===== src/rtl/display_bcd_seq.sv =====
// Sequential 8-digit BCD display: double-dabble converts a 32-bit value one bit per clock,
// then eight active-low 7-segment digits are decoded from the held result.
module display_bcd_seq_digit (
  input  logic [3:0] nib,
  input  logic       blank,
  input  logic       dash,
  output logic [6:0] seg
);
  always_comb begin
    seg = 7'b1111111;
    if (dash) seg = 7'b0111111;
    else if (!blank) begin
      case (nib)
        4'd0: seg = 7'b1000000;
        4'd1: seg = 7'b1111001;
        4'd2: seg = 7'b0100100;
        4'd3: seg = 7'b0110000;
        4'd4: seg = 7'b0011001;
        4'd5: seg = 7'b0010010;
        4'd6: seg = 7'b0000010;
        4'd7: seg = 7'b1111000;
        4'd8: seg = 7'b0000000;
        4'd9: seg = 7'b0010000;
        default: seg = 7'b1111111;
      endcase
    end
  end
endmodule

module display_bcd_seq #(
  parameter bit          BLANK_ZEROS = 1'b1,
  parameter logic [31:0] MAX_VAL     = 32'd99999999
) (
  input  logic        CLOCK,
  input  logic        RESET,
  input  logic [31:0] DADO,
  input  logic        LOAD,
  output logic        BUSY,
  output logic        DONE,
  output logic        OVERFLOW,
  output logic [6:0]  UNIDADE,
  output logic [6:0]  DEZENA,
  output logic [6:0]  CENTENA,
  output logic [6:0]  MILHAR,
  output logic [6:0]  D_MILHAR,
  output logic [6:0]  C_MILHAR,
  output logic [6:0]  MILHAO,
  output logic [6:0]  D_MILHAO
);
  localparam int NUM_DIGITS = 8;

  typedef enum logic {IDLE, CONV} state_t;

  state_t      state_q, state_d;
  logic [31:0] bin_q, bin_d;
  logic [31:0] bcd_q, bcd_d;
  logic [5:0]  cnt_q, cnt_d;
  logic        ovf_pend_q, ovf_pend_d;
  logic [31:0] disp_q, disp_d;
  logic        ovf_q, ovf_d;
  logic        done_q, done_d;
  logic [31:0] adj, bcd_nxt;

  always_comb begin
    adj = bcd_q;
    for (int i = 0; i < NUM_DIGITS; i++)
      if (bcd_q[i*4 +: 4] >= 4'd5) adj[i*4 +: 4] = bcd_q[i*4 +: 4] + 4'd3;
  end

  assign bcd_nxt = {adj[30:0], bin_q[31]};

  always_comb begin
    state_d    = state_q;
    bin_d      = bin_q;
    bcd_d      = bcd_q;
    cnt_d      = cnt_q;
    ovf_pend_d = ovf_pend_q;
    disp_d     = disp_q;
    ovf_d      = ovf_q;
    done_d     = 1'b0;
    case (state_q)
      IDLE: if (LOAD) begin
        bin_d      = DADO;
        bcd_d      = '0;
        cnt_d      = '0;
        ovf_pend_d = (DADO > MAX_VAL);
        state_d    = CONV;
      end
      CONV: begin
        bcd_d = bcd_nxt;
        bin_d = {bin_q[30:0], 1'b0};
        cnt_d = cnt_q + 6'd1;
        // Last iteration: publish result straight from the adjusted/shifted value.
        if (cnt_q == 6'd31) begin
          disp_d  = bcd_nxt;
          ovf_d   = ovf_pend_q;
          done_d  = 1'b1;
          state_d = IDLE;
        end
      end
      default: state_d = IDLE;
    endcase
  end

  always_ff @(posedge CLOCK) begin
    if (RESET) begin
      state_q    <= IDLE;
      bin_q      <= '0;
      bcd_q      <= '0;
      cnt_q      <= '0;
      ovf_pend_q <= 1'b0;
      disp_q     <= '0;
      ovf_q      <= 1'b0;
      done_q     <= 1'b0;
    end else begin
      state_q    <= state_d;
      bin_q      <= bin_d;
      bcd_q      <= bcd_d;
      cnt_q      <= cnt_d;
      ovf_pend_q <= ovf_pend_d;
      disp_q     <= disp_d;
      ovf_q      <= ovf_d;
      done_q     <= done_d;
    end
  end

  assign BUSY     = (state_q == CONV);
  assign DONE     = done_q;
  assign OVERFLOW = ovf_q;

  // zero_above[i]: digit i and every digit above it are zero.
  logic [NUM_DIGITS:0]        zero_above;
  logic [NUM_DIGITS-1:0]      blank;
  logic [NUM_DIGITS-1:0][6:0] seg;

  assign zero_above[NUM_DIGITS] = 1'b1;

  for (genvar g = 0; g < NUM_DIGITS; g++) begin : g_dig
    assign zero_above[g] = zero_above[g+1] & (disp_q[g*4 +: 4] == 4'd0);
    assign blank[g]      = BLANK_ZEROS && (g > 0) && zero_above[g];
    display_bcd_seq_digit u_dig (
      .nib   (disp_q[g*4 +: 4]),
      .blank (blank[g]),
      .dash  (ovf_q),
      .seg   (seg[g])
    );
  end

  assign UNIDADE  = seg[0];
  assign DEZENA   = seg[1];
  assign CENTENA  = seg[2];
  assign MILHAR   = seg[3];
  assign D_MILHAR = seg[4];
  assign C_MILHAR = seg[5];
  assign MILHAO   = seg[6];
  assign D_MILHAO = seg[7];
endmodule


===== config.mk =====
export PLATFORM = ihp-sg13g2
export DESIGN_NAME = display_bcd_seq
export DESIGN_NICKNAME = d
export VERILOG_FILES = /design/src/rtl/display_bcd_seq.sv
export SDC_FILE = /design/constraint.sdc
export NUM_CORES = 1
export LEC_CHECK = 0
export ABC_AREA = 1
export BUFFER_PORTS_ARGS = -buffer_cell sg13g2_buf_2
export CAP_MARGIN = 20
export CORE_MARGIN = 22
export CORE_UTILIZATION = 35
export DETAILED_ROUTE_END_ITERATION = 16
export SLEW_MARGIN = 30
export SYNTH_ARGS = -nofsm -noshare
export SYNTH_HDL_FRONTEND = slang
export SYNTH_SLANG_ARGS = --single-unit
export TNS_END_PERCENT = 1

===== constraint.sdc =====
create_clock -name CLOCK -period 1.6 [get_ports CLOCK]
set_input_delay 0.08 -clock CLOCK [delete_from_list [all_inputs] [get_ports CLOCK]]
set_output_delay 0.08 -clock CLOCK [all_outputs]
set_load 0.005 [all_outputs]

==> results of run 1 <==
==> worst max-delay path: cells and delay by family, from the launching register on <==
family / cells / cell delay [ns]
simple gates: 9 / 0.80
buf+inv: 3 / 0.29
flops: 1 / 0.18
==> how the worst max path moves through the flow <==
stage	endpoint	depth (start not counted)	from
after global placement	DEZENA[2]	10	disp_q[31]
after CTS	DEZENA[2]	11	disp_q[31]
after global routing	DEZENA[0]	11	disp_q[28]
after floorplan	flip-flop	14	BUSY
after detailed placement	DEZENA[2]	10	disp_q[31]
final	CENTENA[6]	12	disp_q[28]
==> per-layer routing <==
| metal | share of wire (%) | wire length, um | vias up |
|---|---|---|---|
| Metal3 | 43 | 11900 | 113 |
| Metal4 | 1.8 | 513 | 2 |
| Metal2 | 55 | 15500 | 3099 |
| Metal5 | 0.029 | 8 | - |
| Metal1 | - | - | 4058 |
==> final cells by class <==
cell class,instances,area [um2]
Sequential cell,162,7940
Multi-Input combinational cell,735,6430
Fill cell,2590,23800
Tie cell,162,1180
Timing Repair Buffer,211,2040
Inverter,81,452
Clock inverter,2,10.9
Clock buffer,49,1500
==> synth_stat cells (all sizes together) <==
| cell | number | share of area [%] |
|---|---|---|
| a21oi | 87 | 5.2 |
| nand2b | 97 | 5.9 |
| inv | 81 | 2.9 |
| buf | 47 | 3.0 |
| tiehi | 1 | 0.048 |
| nand4 | 2 | 0.14 |
| or2 | 1 | 0.059 |
| nor3 | 10 | 0.64 |
| nand2 | 262 | 13 |
| nand3 | 66 | 3.9 |
| and3 | 1 | 0.083 |
| xnor2 | 6 | 0.57 |
| nor4 | 6 | 0.43 |
| a22oi | 34 | 2.4 |
| and2 | 4 | 0.24 |
| a221oi | 1 | 0.095 |
| nor2 | 81 | 4.3 |
| nor2b | 7 | 0.46 |
| a21o | 11 | 0.92 |
| dfrbpq | 162 | 52 |
| o21ai | 56 | 3.3 |
| nand3b | 3 | 0.25 |
==> stage by stage <==
step	utilization [%]	cell area, um2	instances	setup slack (ns)
floorplan	-	16400	1187	0.308
global placement	40.0	17300	1303	0.0947
detailed placement	40.0	17300	1303	0.0220
CTS	45.0	19500	1401	-0.178
global route	45.2	19600	1402	-0.327
finish	45.2	19600	1402	-0.123
==> cells by family after synthesis <==
logic type                Yosys count
AOI/OAI and AO/OA                 189
xor gates and xnor gates            6
other                               1
buffers and inverters             128
DFF                               162
and+or+nand+nor                   540
==> power breakdown <==
group / switching (uW) / internal, uW
Clock: 1320 / 2970
Sequential: 17.8 / 5520
Combinational: 180 / 115
==> timing repair <==
item | in CTS | in global routing
gates cloned | 0 | 0
setup buffers | 14 | 2
hold endpoints to repair | 34 | 0
hold buffers | 33 | 0
endpoints found under the setup margin | 34 | 82
pin swaps | 3 | 4
resized for setup | 5 | 15
==> flow_summary_export.csv, run 1 <==
group,metric,value,unit
worst_setup_path,required,1.52,ns
yosys,netlist_area,15300,um2
flow_run,drv_cap,0,
min_path,hp-class,"in -> reg",
detailed_routing,drt_iter0_drc,300,
clock_network,cts.htree.levels,5,
placement,hpwl,21300,um
floorplanning,tap_cells,0,
sta,slew_violations,0,
floorplanning,core_area,43300,um2
pwr,vdd_drop_max,0.0135,V
worst_setup_path,crit_chain,"nor2_2 > nand3_1 > buf_4 > nor2_2 > nand3b_1 > nand2b_2 > nand2b_2 > nor2b_2 > buf_1 > nor2_2 > nor2_1 > buf_2",
placement,gp_congestion,0.528,
worst_setup_path,r2r_setup_slack,0.05,ns
pwr,p_total,10100,uW
run_status,violations,"max-fanout violations, negative setup slack",
worst_setup_path,critPathArrivalTime,1.64,ns
cells_and_area,syn_to_final_growth,28.2,%
detailed_routing,routed_wl,27900,um
worst_setup_path,end_kind,"output pin",
worst_setup_path,reg2reg_from,"cnt_q[3]",
yosys,yosys.area_share.simple,29.4,%
clock_network,clockBufferDepth,3,
worst_setup_path,crit_type,"reg -> out",
floorplanning,std_cell_rows,55,
worst_setup_path,cp_slowest_cell,"dfrbpq_1",
floorplanning,ios,94,
worst_setup_path,critPathMaxFanout,4,
worst_setup_path,cpMostUsedCell,"nor2_2",
global_route,grt_pass1_vias,7460,
clock_network,numCtsBuffers,49,
floorplanning,initial_core_util,35.2,%
clock_network,cts.clk_slew.worst_paths,0.03,ns
cells_and_area,diodes,0,
sta,drv_fanout,1,
worst_setup_path,rr_worst_depth,11,
global_route,grt_usage,5.87,%
cells_and_area,drive_gt1_share,15.5,%
sta,fin_worst_skew,0.00560,ns
yosys,synth_comb_area_leader,"simple AND/OR/NAND/NOR gates",
yosys,ys_seq_area_share,52.0,%
global_route,grt_antenna_before_repair,0,
yosys,synth_compound_area_share,12.0,%
detailed_routing,drt.antenna.violating_nets,0,
clock_network,clock-sinks,162,
sta,rsz0062_at_grt,"true",
detailed_routing,drc_errors,0,
global_route,grt_max_degree,17,
pwr,p_leak,1.59,uW
yosys,synthXorXnorAreaFrac,0.571,%
global_route,grt_use_metal2,14.8,%
sta,fin_crit_sh,108,%
global_route,use_metal4,0.143,%
global_route,grt_pass1_wl,45200,um
floorplanning,die_x,253,um
cells_and_area,layout_commonest_cell,"nand2_1",
placement,portBuffers,93,
worst_setup_path,max_stage_delay,0.18,ns
global_route,use_metal3,9.19,%
yosys,synth_seq_cells,162,
sta,worst_slack,-0.123,ns
floorplanning,die_h,253,um
sta,setup_viol,31,
min_path,min_to,"ovf_pend_q",
yosys,synthMuxAreaShare,0,%
detailed_routing,wl_per_cell,19.9,um
worst_setup_path,cp-start-kind,"flip-flop",
run_status,status,"complete, but fails checks",
floorplanning,dieArea,63900,um2
min_path,hold_depth,4,
clock_network,clock_latency,0.37,ns
yosys,synth_cell_type_count,33,
min_path,min_from,"RESET",
yosys,avgSynthCellArea,14.9,um2
sta,finalHoldViolCount,0,
yosys,yosysWarningCount,1,
detailed_routing,drtPass1Iterations,7,
detailed_routing,num_vias,7272,
yosys,synth_cells,1026,
detailed_routing,via_per_inst,5.19,
sta,clock.fmax,580,MHz
sta,worst_pin_slew,0.317,ns
global_route,grt.busiest_layer,"Metal2",
clock_network,cts_tree,"done",
cells_and_area,nets,1437,
sta,maxSlewHeadroom,87.3,%
cells_and_area,layout_common_cells,"nand2_1, tiehi, dfrbpq_1, buf_2, nand2b_1",
global_route,grt.overflow.total,0,
sta,fin_crit,1.72,ns
clock_network,clk_root_buffer_cell,"buf_8",
sta,fin_tns_setup,-2.78,ns
pwr,power.density,517,nW/um2
sta,holdWs,0.0863,ns
Power figures use the tool's default switching activity.
==> run 2, diff against run 1 <==
Settings changed: ABC_AREA 1 to 0.
==> run 2 against run 1 <==
  * The flow still finishes with violations (max-fanout violations, negative setup slack)
  * Synthesized cell count up 8.7%
  * Worst setup slack better by 0.066 ns
  * Critical path type unchanged
  * Sequential power about the same
  * Count of clock-buffer cells in the layout unchanged
  * Critical path depth down 4
  * Sequential cell count unchanged
==> flow_summary_export.csv, run 2 <==
group,metric,value,unit
min_path,hp-class,"in -> reg",
cells_and_area,nets,1506,
sta,fin_crit,1.66,ns
floorplanning,tap_cells,0,
yosys,synth_top_area_cell,"dfrbpq_1",
worst_setup_path,r2r_setup_slack,0.07,ns
yosys,synth_top_area_share,46.5,%
sta,slew_violations,0,
global_route,grt_usage,6.22,%
floorplanning,die_h,265,um
detailed_routing,wl_metal3,14700,um
placement,gp_congestion,0.526,
sta,finalHoldViolCount,0,
pwr,p_leak,1.80,uW
floorplanning,dieArea,70100,um2
yosys,synth_commonest_cells,"dfrbpq_1, a21oi_1, nor2_1",
yosys,synth_seq_cells,162,
placement,portBuffers,93,
global_route,grt_max_degree,17,
clock_network,clock-sinks,162,
yosys,yosys.cell_count.top_type,"dfrbpq_1",
pwr,comb_power_share,3.5,%
floorplanning,initial_core_util,35.3,%
pwr,power.density,486,nW/um2
yosys,ys_seq_area_share,46.5,%
floorplanning,core_area,48300,um2
detailed_routing,wl_metal2,17400,um
pwr,swShare,15.8,%
sta,worst_pin_slew,0.313,ns
yosys,avgSynthCellArea,15.3,um2
pwr,sequentialPowerShare,54.0,%
pwr,vdd_drop_max,0.0106,V
placement,dp.cells,1394,
global_route,grt_antenna_before_repair,0,
pwr,p_int,8640,uW
floorplanning,ios,94,
worst_setup_path,required,1.52,ns
worst_setup_path,crit_type,"reg -> out",
sta,maxSlewHeadroom,87.5,%
cells_and_area,drive_gt1_share,12.8,%
clock_network,cts_tree,"done",
worst_setup_path,cp-start-kind,"flip-flop",
clock_network,clk_root_buffer_cell,"buf_8",
global_route,grt.overflow.total,0,
floorplanning,die_x,265,um
global_route,grt_pass1_wl,52000,um
clock_network,cts.clk_slew.worst_paths,0.03,ns
sta,fin_crit_sh,104,%
cells_and_area,layout_common_cells,"tiehi, dfrbpq_1, a21oi_1, buf_1, nor2_1",
detailed_routing,routed_wl,32900,um
placement,hpwl,24700,um
clock_network,clock_latency,0.38,ns
yosys,synth_cells,1115,
detailed_routing,drc_errors,0,
yosys,synth_cell_type_count,35,
yosys,netlist_area,17000,um2
worst_setup_path,critPathMaxFanout,6,
sta,rsz0062_at_grt,"true",
clock_network,cts.htree.levels,5,
yosys,yosysWarningCount,1,
detailed_routing,via_per_inst,5.57,
floorplanning,std_cell_rows,58,
detailed_routing,drt_iter0_drc,438,
yosys,synthFlopType,"dfrbpq_1",
cells_and_area,diodes,0,
worst_setup_path,end_kind,"output pin",
detailed_routing,drtPass1Iterations,4,
sta,worst_slack,-0.0571,ns
flow_run,drv_cap,0,
sta,setup_viol,20,
sta,fin_worst_skew,0.0227,ns
run_status,violations,"max-fanout violations, negative setup slack",
cells_and_area,syn_to_final_growth,23.8,%
detailed_routing,wl_per_cell,22.4,um
placement,dpl_worst_slack,-0.0163,ns
sta,clock.fmax,603,MHz
detailed_routing,num_vias,8198,
yosys,yosys-top-cells-area,"dfrbpq_1, mux2_1, a21oi_1, nor2_1, nand2_1",
clock_network,clockBufferDepth,3,
worst_setup_path,critPathArrivalTime,1.58,ns
detailed_routing,route.metal4.wl,849,um
detailed_routing,highest_layer,"Metal5",
global_route,grt_pass1_vias,8284,
run_status,status,"complete, but fails checks",
sta,drv_fanout,1,
clock_network,numCtsBuffers,49,
cells_and_area,instances_no_fill,1471,
pwr,clkPwrFrac,42.5,%
detailed_routing,drt.antenna.violating_nets,0,
sta,holdWs,0.0171,ns
cells_and_area,layout_commonest_cell,"tiehi",
pwr,p_sw,1620,uW
-- run 2: cell types whose count changed in the layout (fill, tap and decap cells not counted), moves of 41 or more --
| cell | previous run | this run |
|---|---|---|
| nand3_1 | 66 | 21 |
| nand2b_1 | 94 | 53 |
| mux2_1 | 0 | 69 |
| nand2_1 | 238 | 101 |
| buf_1 | 72 | 122 |
| a21oi_1 | 85 | 132 |
| nor2_1 | 60 | 115 |
-- run 2: worst max-delay path: stages (launching register included) --
cell      delay, ns
dfrbpq_2       0.19
nor4_2         0.15
buf_2          0.13
nand4_1        0.13
nand2b_2       0.18
nor2b_2        0.12
a21oi_2        0.14
nand2b_1       0.07
buf_2          0.08
-- run 2: through the flow --
stage / area, um2 / utilization (%) / power (uW) / TNS, ns
after detailed placement: 19100 / 39.6 / 5910 / -0.0163
after global routing: 21100 / 43.7 / 10500 / -5.33
after floorplan: 18200 / - / 5800 / 0
after CTS: 21000 / 43.5 / 10300 / -3.23
after global placement: 19100 / 39.6 / 5900 / 0
final: 21100 / 43.7 / 10300 / -0.778
-- run 2: power by group through the flow --
| stage | clock [uW] | combinational (uW) | sequential (uW) |
|---|---|---|---|
| final | 4360 | 355 | 5540 |
| after floorplan | 0 | 215 | 5580 |
| after global routing | 4610 | 397 | 5540 |
| after detailed placement | 0 | 319 | 5590 |
| after CTS | 4420 | 347 | 5540 |
| after global placement | 0 | 315 | 5590 |
-- run 2: final cells by class --
cell class              count  area (um2)
fillers                  2983       27200
flip-flops and latches    162        7950
repair buffers            259        2380
clock inverters             2        10.9
multi-input cells         788        7820
tie cells                 162        1180
inverters                  49         267
clock buffers              49        1500
-- run 2: cells by family after synthesis --
family	after synthesis	synth area share [%]
other	1	0.0426
buffers and inverters	164	7.90
muxes	71	7.56
xor gates and xnor gates	16	1.36
and+or+nand+nor	442	21.9
DFF	162	46.5
AOI/OAI and AO/OA	259	14.6
-- run 2: timing repair --
action,CTS,global route
endpoints found under the setup margin,41,70
resized for setup,5,17
hold buffers,19,2
setup buffers,4,1
hold endpoints to repair,20,2
pin swaps,4,3
-- run 2: final timing paths --
kind | from | end | depth (start not counted)
max | disp_q[20] | DEZENA[0] | 8
min | DADO[19] | bin_q[19] | 4
max reg2reg | cnt_q[1] | flip-flop | 8
min reg2reg | bin_q[0] | bin_q[1] | 2
-- run 2: layer usage --
metal	GRT usage, %	up-vias
Metal1	-	4421
Metal2	15.3	3612
Metal3	10.1	161
Metal4	0.0874	4
Metal5	0	-
==> run 3, diff against run 2 <==
Settings changed: CORE_UTILIZATION 35 to 40, GPL_TIMING_DRIVEN from default to 0.
==> run 3 against run 2 <==
  * The flow still finishes with violations (max-fanout violations, negative setup slack)
  * Maximum frequency shrank 4.2%
  * Non-clock buffer count grew 61
  * Cell count grew 4.1%
  * Largest cell class unchanged
  * Largest power group unchanged
==> flow_summary_export.csv, run 3 (synthesis gave the netlist of run 2 again) <==
group,metric,value,unit
detailed_routing,num_vias,8785,
cells_and_area,multi_input_area,7940,um2
clock_network,numCtsBuffers,49,
cells_and_area,drive_gt1_share,16.1,%
worst_setup_path,cp-start-kind,"flip-flop",
pwr,sequentialPowerShare,53.9,%
cells_and_area,nets,1567,
detailed_routing,routed_wl,40300,um
worst_setup_path,cpMostUsedCell,"buf_1",
floorplanning,die_x,250,um
clock_network,clockBufferDepth,3,
worst_setup_path,crit_chain,"buf_1 > buf_1 > buf_1 > buf_1 > buf_1 > buf_1 > buf_1 > buf_1 > buf_1 > buf_1 > buf_1 > buf_1 > buf_1 > buf_1 > buf_1 > buf_2",
global_route,grt_antenna_before_repair,0,
sta,slew_violations,0,
placement,dpl-instance-area,19500,um2
global_route,grt_max_degree,17,
sta,fin_worst_skew,0.0145,ns
worst_setup_path,required,1.52,ns
floorplanning,std_cell_rows,54,
floorplanning,core_area,42000,um2
worst_setup_path,path_delay_family,"buffers and inverters",
sta,fin_crit,1.73,ns
placement,hpwl,30200,um
pwr,vdd_drop_max,0.00665,V
min_path,hp-class,"in -> reg",
sta,setup_viol,55,
floorplanning,tap_cells,0,
worst_setup_path,r2r_setup_slack,-0.12,ns
sta,rsz0062_at_grt,"true",
cells_and_area,layout_common_cells,"tiehi, dfrbpq_1, buf_1, a21oi_1, buf_2",
clock_network,clk_root_buffer_cell,"buf_8",
global_route,grt.overflow.total,0,
sta,holdWs,0.0119,ns
detailed_routing,wl_per_cell,26.3,um
detailed_routing,via_per_inst,5.73,
clock_network,cts.htree.levels,5,
global_route,grt_usage,8.43,%
pwr,p_sw,1640,uW
global_route,grt_pass1_wl,60100,um
pwr,comb_power_share,3.9,%
flow_run,drv_cap,0,
detailed_routing,drc_errors,0,
min_path,min_from,"DADO[1]",
placement,portBuffers,91,
cells_and_area,finalInstanceArea,22300,um2
cells_and_area,syn_to_final_growth,30.9,%
min_path,min_to,"bin_q[1]",
clock_network,clock-sinks,162,
sta,fin_tns_setup,-2.57,ns
worst_setup_path,critPathMaxFanout,2,
cells_and_area,diodes,0,
placement,gp_congestion,0.506,
sta,fin_crit_sh,108,%
detailed_routing,drt.antenna.violating_nets,0,
sta,worst_pin_slew,0.368,ns
pwr,p_int,8650,uW
sta,drv_fanout,1,
clock_network,cts.clk_slew.worst_paths,0.03,ns
worst_setup_path,worst-path-buf-inv,16,
min_path,hold_depth,4,
floorplanning,dieArea,62700,um2
floorplanning,initial_core_util,40.6,%
run_status,status,"complete, but fails checks",
pwr,clkPwrFrac,42.2,%
worst_setup_path,cp_slowest_cell,"dfrbpq_2",
cells_and_area,seqCellArea,7950,um2
sta,worst_slack,-0.130,ns
cells_and_area,layout_commonest_cell,"tiehi",
sta,clock.fmax,578,MHz
detailed_routing,drtPass1Iterations,4,
worst_setup_path,rr_worst_depth,15,
worst_setup_path,crit_type,"reg -> out",
run_status,violations,"max-fanout violations, negative setup slack",
pwr,power.density,461,nW/um2
worst_setup_path,reg2reg_from,"BUSY",
detailed_routing,drt_iter0_drc,411,
worst_setup_path,critPathArrivalTime,1.65,ns
clock_network,cts_tree,"done",
sta,finalHoldViolCount,0,
cells_and_area,num-fill-cells,2395,
pwr,p_leak,1.36,uW
clock_network,clock_latency,0.38,ns
floorplanning,die_h,250,um
sta,maxSlewHeadroom,85.3,%
worst_setup_path,end_kind,"output pin",
floorplanning,ios,94,
pwr,swShare,15.9,%
global_route,grt_pass1_vias,8739,
worst_setup_path,max_stage_delay,0.19,ns
## run 3: changes by cell type in the layout (fill, tap and decap cells not counted), sizes merged
cell	before	now
buf	287	351
dlygate4sd3	21	18
## run 3: area by class of cell
class                           instances  area share (%)
Sequential cell                       162            35.6
Buffer                                115            5.71
Clock buffer                           49            6.74
Timing Repair Buffer                  205            9.87
Inverter                               49            1.22
Clock inverter                          2          0.0488
Tie cell                              162            5.27
Multi-Input combinational cell        788            35.6
## run 3: metal layers
metal | wire [um] | vias up | track usage (%)
Metal1 | - | 4552 | -
Metal2 | 19800 | 3978 | 20.3
Metal3 | 18300 | 255 | 13.7
Metal4 | 2200 | 0 | 0.528
Metal5 | 0 | - | 0
## run 3: repair_timing
action,in CTS,in global routing
pin swaps,19,25
setup buffers,15,23
hold buffers,18,0
hold endpoints to repair,16,0
resized for setup,64,43
endpoints found under the setup margin,134,106
## run 3: worst max path at each step
stage,start,endpoint,slack [ns],depth (start not counted)
after floorplan,BUSY,flip-flop,0.20,10
after global placement,BUSY,flip-flop,-0.06,10
after detailed placement,cnt_q[4],flip-flop,-1.34,16
after CTS,disp_q[30],DEZENA[3],-0.12,8
after global routing,BUSY,BUSY,-0.28,16
final,BUSY,BUSY,-0.13,16
## run 3: worst min-delay path: stages
cell	delay [ns]
buf_2	0.06
mux2_1	0.11
nand2_1	0.04
a21oi_1	0.05
## run 3: power by group through the flow
stage | Combinational, uW | Sequential, uW | Clock [uW]
final | 400 | 5540 | 4350
after global routing | 445 | 5540 | 4580
after CTS | 379 | 5540 | 4400
after detailed placement | 353 | 5590 | 0
after global placement | 320 | 5590 | 0
after floorplan | 215 | 5580 | 0
## run 3: through the flow
stage | total power, uW | std cells | setup WS [ns] | util (%)
4_1_cts | 10300 | 1509 | -0.124 | 52.1
3_5_place_dp | 5940 | 1425 | -1.34 | 46.3
6_report | 10300 | 1532 | -0.130 | 53.1
2_1_floorplan | 5800 | 1276 | 0.197 | -
5_1_grt | 10600 | 1532 | -0.277 | 53.1
3_3_place_gp | 5910 | 1367 | -0.0557 | 45.3
